==> src/rtl/jk_excite_seq.sv <==
// Stimulus-side driver for a bank of external JK flops: turns each requested
// target word into one cycle of J/K excitation, then checks the returned Q.
module jk_excite_seq #(
    parameter int WIDTH  = 4,
    parameter int CNT_W  = 8,
    parameter int DC_ONE = 0
) (
    input  logic             clk,
    input  logic             rst,
    input  logic             tgt_valid,
    output logic             tgt_ready,
    input  logic [WIDTH-1:0] tgt_data,
    output logic [WIDTH-1:0] j_out,
    output logic [WIDTH-1:0] k_out,
    input  logic [WIDTH-1:0] q_in,
    output logic             done,
    output logic             err,
    output logic [CNT_W-1:0] err_cnt,
    input  logic             err_clr
);

    localparam logic [1:0] IDLE  = 2'd0;
    localparam logic [1:0] DRIVE = 2'd1;
    localparam logic [1:0] CHECK = 2'd2;

    localparam logic             DC      = (DC_ONE != 0);
    localparam logic [CNT_W-1:0] CNT_MAX = '1;

    // Inverse of the JK characteristic: each bit's don't-care resolves to DC.
    function automatic logic [WIDTH-1:0] exc_j(input logic [WIDTH-1:0] q,
                                               input logic [WIDTH-1:0] t);
        return (~q & t) | (q & {WIDTH{DC}});
    endfunction

    function automatic logic [WIDTH-1:0] exc_k(input logic [WIDTH-1:0] q,
                                               input logic [WIDTH-1:0] t);
        return (q & ~t) | (~q & {WIDTH{DC}});
    endfunction

    function automatic logic [CNT_W-1:0] sat_inc(input logic [CNT_W-1:0] c);
        return (c == CNT_MAX) ? c : c + 1'b1;
    endfunction

    logic [1:0]       state;
    logic [WIDTH-1:0] tgt_reg;
    logic             miss;

    assign tgt_ready = (state == IDLE);
    assign miss      = (state == CHECK) && (q_in != tgt_reg);

    always_ff @(posedge clk or negedge rst) begin
        if (!rst) begin
            state   <= IDLE;
            tgt_reg <= '0;
            j_out   <= '0;
            k_out   <= '0;
            done    <= 1'b0;
            err     <= 1'b0;
        end else begin
            done  <= 1'b0;
            err   <= 1'b0;
            j_out <= '0;
            k_out <= '0;
            case (state)
                IDLE: begin
                    if (tgt_valid) begin
                        tgt_reg <= tgt_data;
                        j_out   <= exc_j(q_in, tgt_data);
                        k_out   <= exc_k(q_in, tgt_data);
                        state   <= DRIVE;
                    end
                end
                DRIVE: state <= CHECK;
                CHECK: begin
                    done  <= 1'b1;
                    err   <= miss;
                    state <= IDLE;
                end
                default: state <= IDLE;
            endcase
        end
    end

    // Counter moves on the same edge that raises err; a clear always wins.
    always_ff @(posedge clk or negedge rst) begin
        if (!rst) begin
            err_cnt <= '0;
        end else if (err_clr) begin
            err_cnt <= '0;
        end else if (miss) begin
            err_cnt <= sat_inc(err_cnt);
        end
    end

endmodule

==> config.mk <==
export PLATFORM = ihp-sg13g2
export DESIGN_NAME = jk_excite_seq
export DESIGN_NICKNAME = d
export VERILOG_FILES = /design/src/rtl/jk_excite_seq.sv
export SDC_FILE = /design/constraint.sdc
export NUM_CORES = 1
export LEC_CHECK = 0
export BUFFER_PORTS_ARGS = -buffer_cell sg13g2_buf_2
export CELL_PAD_IN_SITES_DETAIL_PLACEMENT = 1
export CELL_PAD_IN_SITES_GLOBAL_PLACEMENT = 2
export CORE_MARGIN = 24
export CORE_UTILIZATION = 32
export DETAILED_ROUTE_END_ITERATION = 6
export GPL_ROUTABILITY_DRIVEN = 0
export HOLD_SLACK_MARGIN = 0.15
export PLACE_DENSITY = 0.81
export RECOVER_POWER = 25
export SYNTH_ARGS = -nofsm -noshare
export SYNTH_HDL_FRONTEND = slang
export SYNTH_SLANG_ARGS = --single-unit
==> constraint.sdc <==
create_clock -name clk -period 1 [get_ports clk]
set_clock_uncertainty 0.1 [all_clocks]
set_input_delay 0.2 -clock clk [delete_from_list [all_inputs] [get_ports clk]]
set_output_delay 0.2 -clock clk [all_outputs]
set_load 0.01 [all_outputs]
==> impl_metrics.tcl, run 1 <==
set metrics [dict create \
    run_status "finished with violations" \
    violations "negative setup slack" \
    dp.final_hpwl_mm 3.31 \
    io-pin-count 31 \
    die-area_mm2 0.0160 \
    part_of_the_total_power_dissipated_in_sequential_elements_pct 67.4 \
    overflow 0 \
    mappedNetlistArea_mm2 0.00197 \
    cts.clk_slew.worst_paths_ns 0.05 \
    synth.yosys.seq_area_share_pct 59.6 \
    grt_use_metal3_pct 6.49 \
    rows 20 \
    synth_nets 108 \
    worst_path_max_delay_cell "sg13g2_dfrbpq_2" \
    clock_buffer_count_from_cts 5 \
    regMostFlops "err_cnt" \
    fin_tns_setup_ns -0.161 \
    power_per_cell_area_mw_per_mm2 771 \
    endpoint_kind "register" \
    yosysUniqueCellTypes 21 \
    cp.arrival_ns 1.02 \
    cp-start-kind "register" \
    critical-path-max-stage-delay_ns 0.20 \
    layout_min_cycle_time_ns 1.04 \
    timing.max_cap.violations 0 \
    tapCellCount 0 \
    die_h_um 127 \
    dr.first_iter.drc_count 26 \
    clk_latency_ns 0.19 \
    max-clock-path-buffers 2 \
    pin_count_of_the_biggest_net_entering_global_routing 9 \
    synth_seq_cells 24 \
    setup.worst_path.class "reg2reg" \
    fin_ws_ns -0.0445 \
    routed_wire_length_per_instance_um 25.0 \
    first_pass_grt_wire_length_mm 6.79 \
    hold_violations 0 \
    timing.critical_path.cells "and3_1 -> buf_1 -> nand2_2 -> nor4_2 -> mux2_1" \
    htree_num_levels 2 \
    nets 187 \
    synth_warnings 1 \
    vias 911 \
    irDropWorstVdd_uv 4160 \
    worst_hold_path_type "in2reg" \
    drv_slew 0 \
    dieWidth_um 127 \
    layout.cells.most_common "sg13g2_buf_1" \
    layout-area-overhead-vs-synth_pct 39.6 \
    vias_in_the_first_global_route 1005 \
    power_switching_w 0.000374 \
    antenna_violations_before_repair 0 \
    cp_top_family "simple AND/OR/NAND/NOR gates" \
    cp_max_fo 3 \
    busiest_layer "Metal2" \
    power.share.switching_pct 17.6 \
    tritoncts "built" \
    final_layout_size_suffix_gt1_share_pct 32.9 \
    timing.critical_path.buf_inv 1 \
    combinationalPowerShare_pct 14.4 \
    synthesis.instances 96 \
    drc_errors 0 \
    largest_register_ffs 8 \
    groute.layer.metal4.usage_pct 0 \
    grtUsageTotal_pct 3.94 \
    final_util_pct 46.6 \
    antennaDiodeCount 0 \
    antenna_left 0 \
    final_number_of_setup_violating_endpoints 5 \
    clock-sinks 24 \
    initial_util_pct 33.4 \
    finalCritPeriodShare_pct 104 \
    metal2_usage_pct 9.63 \
    worst_ep_required_time_ns 0.98 \
    worst-slew-pin-transition_ns 0.177 \
    power.share.clock_pct 18.2 \
    synth_area_per_cell_um2 20.6 \
    via_cell_ratio 5.27 \
    leakagePower_nw 195 \
    max-slew-margin-rel_pct 92.9 \
    highest_achievable_clock_rate_ghz 0.957 \
    routed_wirelength_mm 4.33 \
    rsz0062_at_grt "yes" \
    fanout_violations 0 \
    drt_first_pass_iters 2 \
    layout.cells.most_common_list "sg13g2_buf_1 (35), sg13g2_buf_2 (30), sg13g2_dfrbpq_1 (18), sg13g2_mux2_1 (10), sg13g2_nor2_1 (9)" \
    cts_root_buffer "sg13g2_buf_4" \
    io_buffer_count 30 \
    internal_power_w 0.00175 \
    core_region_area_mm2 0.00591 \
]
-- final cells by class --
type                            count  area [um2]
Timing Repair Buffer               74         680
Fill cell                         418        3160
Inverter                            9        54.4
Sequential cell                    24        1190
Clock buffer                        5        72.6
Multi-Input combinational cell     61         762
-- repair_timing --
action,in CTS,in global routing
pin swaps,8,9
gates cloned,0,0
setup buffers,6,0
gates resized for setup,12,5
hold endpoints to repair,17,0
setup endpoints to repair,7,11
hold buffers,8,0
-- power groups by stage --
stage	Clock, W	Combinational [W]	Sequential [W]
3_3_place_gp	0	0.000260	0.00144
3_5_place_dp	0	0.000272	0.00144
4_1_cts	0.000397	0.000310	0.00143
6_report	0.000387	0.000306	0.00143
5_1_grt	0.000441	0.000339	0.00144
2_1_floorplan	0	0.000125	0.00145
-- worst paths after layout --
check | startpoint | end | slack (ns) | cells after the start
min reg2reg | state[1] | done | 0.21 | 2
max in group asynchronous | rst | k_out[0] | 0.01 | 3
max | err_cnt[2] | err_cnt[4] | -0.04 | 5
max reg2reg | err_cnt[2] | err_cnt[4] | -0.04 | 5
min in group asynchronous | rst | tgt_reg[3] | 0.58 | 2
min | tgt_valid | state[0] | 0.15 | 3
-- cell families after synthesis --
logic type / count (synthesis) / synth area share, %
AO/OA/AOI/OAI: 2 / 0.919
multiplexers: 10 / 9.19
XOR/XNOR: 4 / 2.94
flip-flops: 24 / 59.6
AND/OR/NAND/NOR: 45 / 23.5
buffers and inverters: 11 / 3.86
-- worst reg2reg max path, stage by stage, from the launching register on --
cell and delay [ns]:
sg13g2_dfrbpq_2 0.20, sg13g2_and3_1 0.14, sg13g2_buf_1 0.08, sg13g2_nand2_2 0.06, sg13g2_nor4_2 0.17, sg13g2_mux2_1 0.19
-- stage by stage --
step,cells,power (W),instance area [um2],setup slack (ns),hold slack [ns]
2_1_floorplan,96,0.00157,1970,0.000303,0.151
3_3_place_gp,155,0.00170,2460,-0.138,0.186
3_5_place_dp,155,0.00171,2460,-0.199,0.192
4_1_cts,174,0.00214,2760,-0.0539,0.142
5_1_grt,173,0.00221,2760,-0.0914,0.159
6_report,173,0.00212,2760,-0.0445,0.146
-- cells in the mapped netlist (all sizes together) --
master / n / area, um2
a21oi: 2 / 18.1
xnor2: 4 / 58.1
nor2: 11 / 83.5
inv: 9 / 54.4
mux2: 10 / 181
nor4: 2 / 43.5
nand4: 4 / 43.5
nor2b: 5 / 45.4
and3: 5 / 63.5
dfrbpq: 24 / 1180
buf: 2 / 21.8
nand3: 2 / 18.1
nor3: 10 / 98.0
nand2: 3 / 25.4
nand2b: 1 / 14.5
and4: 2 / 29.0
-- routing by layer --
metal   vias up  part of all wire (%)  wire length, um
Metal3        6                    45             1930
Metal1      504                     -                -
Metal5        -                     0                0
Metal2      401                    54             2340
Metal4        0                   1.3               57
Power figures use the tool's default switching activity.
==> run 2, diff against run 1 <==
Settings changed: ABC_AREA set to 1, CORE_UTILIZATION 32 to 30.
==> run 2 against run 1 <==
Net effect:
- the flow still finishes with violations (negative setup slack)
- sequential cell count is the same
- maximum frequency shrank 7.7%
- combinational power shrank 10%
- area after synthesis shrank 4.0%
- total power grew 0.72%
- first-iteration DRC count grew 35%
- global-route usage grew 0.13 points
- routed wire length grew 4.3%
- cell count grew 9.8%
- core utilization shrank 1.9 points
- sequential share of layout area grew 1.1 points
- largest cell class unchanged
- highest routed layer unchanged
==> impl_metrics.tcl, run 2 <==
set metrics [dict create \
    run_status "finished with violations" \
    violations "negative setup slack" \
    worst-slew-pin-transition_ns 0.173 \
    hold_violations 0 \
    max-clock-path-buffers 2 \
    metal2_usage_pct 10.5 \
    worst_path_max_delay_cell "sg13g2_dfrbpq_2" \
    pin_count_of_the_biggest_net_entering_global_routing 9 \
    core_region_area_mm2 0.00599 \
    rsz0062_at_grt "yes" \
    max-slew-margin-rel_pct 93.1 \
    cp.arrival_ns 1.11 \
    setup.worst_path.class "reg2reg" \
    largest_register_ffs 8 \
    drt_first_pass_iters 3 \
    layout_min_cycle_time_ns 1.13 \
    critical-path-max-stage-delay_ns 0.19 \
    clock-sinks 24 \
    synth-main-ff-cell "sg13g2_dfrbpq_1" \
    yosys.area.top_type "sg13g2_dfrbpq_1" \
    initial_util_pct 31.7 \
    drv_slew 0 \
    dp_slack_ns -0.0978 \
    stdcell_area_mm2 0.00268 \
    nets 201 \
    tritoncts "built" \
    layout-area-overhead-vs-synth_pct 41.2 \
    cp-start-kind "register" \
    drc_errors 0 \
    cp_max_fo 6 \
    worst_hold_path_type "reg2reg" \
    cp_top_family "simple AND/OR/NAND/NOR gates" \
    die_h_um 128 \
    busiest_layer "Metal2" \
    vias_in_the_first_global_route 1061 \
    irDropWorstVdd_uv 5010 \
    final_number_of_setup_violating_endpoints 19 \
    htree_num_levels 2 \
    timing.critical_path.buf_inv 0 \
    synthTopCellsByArea "sg13g2_dfrbpq_1 (62%), sg13g2_nand2_1 (8.4%), sg13g2_nor2_1 (5.0%), sg13g2_inv_1 (4.9%), sg13g2_nand3_1 (4.3%)" \
    placedInstanceArea_mm2 0.00235 \
    final_layout_size_suffix_gt1_share_pct 22.6 \
    overflow 0 \
    synth.yosys.seq_area_share_pct 62.0 \
    reg2reg_depth 7 \
    synth_seq_cells 24 \
    grt_use_metal3_pct 6.25 \
    die-area_mm2 0.0163 \
    worst_ep_required_time_ns 0.98 \
    layout.cells.most_common "sg13g2_buf_1" \
    layout.cells.most_common_list "sg13g2_buf_1 (40), sg13g2_dfrbpq_1 (21), sg13g2_buf_2 (21), sg13g2_nand2_1 (18), sg13g2_inv_1 (17)" \
    crit_end "err_cnt[5]" \
    synth_nets 125 \
    finalCritPeriodShare_pct 113 \
    power_per_cell_area_mw_per_mm2 799 \
    timing.critical_path.cells "nand3_1 -> nor3_2 -> nand4_1 -> nand2_2 -> nand2_2 -> nand2_1 -> nand2_1" \
    regMostFlops "err_cnt" \
    antenna_violations_before_repair 0 \
    tapCellCount 0 \
    synth_area_per_cell_um2 16.8 \
    worstReg2RegEnd "err_cnt[5]" \
    final_util_pct 44.7 \
    highest_achievable_clock_rate_ghz 0.884 \
    endpoint_kind "register" \
    first_pass_grt_wire_length_mm 7.04 \
    yosysUniqueCellTypes 15 \
    dp.cells 165 \
    antenna_left 0 \
    via_cell_ratio 4.95 \
    io-pin-count 31 \
    synth_warnings 1 \
    fin_ws_ns -0.131 \
    antennaDiodeCount 0 \
    synth_top_cells_by_count "sg13g2_dfrbpq_1 (24), sg13g2_nand2_1 (22), sg13g2_inv_1 (17), sg13g2_nor2_1 (13)" \
    groute.layer.metal4.usage_pct 0 \
    grtUsageTotal_pct 4.07 \
    critical_path_depth 7 \
    synthDominantCellAreaShare_pct 62.0 \
    clock_buffer_count_from_cts 5 \
    hold-worst-slack_ns 0.175 \
    io_buffer_count 30 \
    fanout_violations 0 \
    yosys.cell_count.top_type "sg13g2_dfrbpq_1" \
    reg2reg_from "err_cnt[2]" \
    dieWidth_um 128 \
    synthesis.instances 113 \
    dp.final_hpwl_mm 3.57 \
    leakagePower_nw 202 \
    mappedNetlistArea_mm2 0.00190 \
    routed_wire_length_per_instance_um 23.7 \
    timing.max_cap.violations 0 \
    dr.first_iter.drc_count 35 \
    post_layout_nonfiller_instances 190 \
    critPathLaunch "err_cnt[2]" \
    reg2reg_setup_slack_ns -0.13 \
    rows 20 \
    cts.clk_slew.worst_paths_ns 0.05 \
    routed_wirelength_mm 4.51 \
    cts_root_buffer "sg13g2_buf_4" \
    clk_latency_ns 0.19 \
    vias 940 \
]
[run 2: cell types whose count changed in the layout (fill, tap and decap cells not counted), sizes merged, moves of 4 or more]
cell   previous run  this run
buf              71        67
nand2             3        24
nand3             2         9
o21ai             0         4
inv               9        18
and3              5         0
mux2             10         0
[run 2: what timing repair did]
action,4_1_cts,5_1_grt
endpoints found under the hold margin,16,0
setup endpoints to repair,8,16
pin swaps,3,3
setup buffers,6,1
hold buffers,10,0
resized for setup,4,5
[run 2: layout make-up]
type	count	area, um2
Clock buffer	8	94.3
Fill cell	437	3310
Inverter	18	99.8
Multi-Input combinational cell	71	657
Sequential cell	24	1180
Timing Repair Buffer	69	646
[run 2: worst min-delay path by stage]
stage	start	to	slack, ns	cells after the start
after floorplan	state[1]	state[1]	0.14	1
after global placement	state[1]	state[1]	0.15	1
after detailed placement	state[1]	state[1]	0.15	1
after CTS	state[1]	state[1]	0.17	1
after global routing	err_clr	err_cnt[3]	0.20	4
final	state[1]	state[1]	0.18	1
[run 2: power by group]
| group | switching, W | internal [W] | total [W] |
|---|---|---|---|
| clock network | 0.000213 | 0.000218 | 0.000432 |
| registers | 0.0000274 | 0.00141 | 0.00143 |
| logic | 0.000140 | 0.000134 | 0.000274 |
[run 2: logic make-up after synthesis]
group / share of synthesized area, %
DFF: 62.0
buffers and inverters: 5.26
AOI/OAI and AO/OA: 2.87
and+or+nand+nor: 26.8
xor gates and xnor gates: 3.06
[run 2: routing by layer]
layer | up-vias | wire length [um]
Metal1 | 530 | -
Metal4 | 0 | 8
Metal2 | 408 | 2570
Metal3 | 2 | 1930
Metal5 | - | 0
[run 2: metrics by stage]
| step | power (W) | TNS (ns) |
|---|---|---|
| final | 0.00214 | -0.806 |
| after global routing | 0.00223 | -2.32 |
| after CTS | 0.00216 | -0.712 |
| after detailed placement | 0.00170 | -0.640 |
| after global placement | 0.00168 | -0.299 |
| after floorplan | 0.00156 | -0.672 |
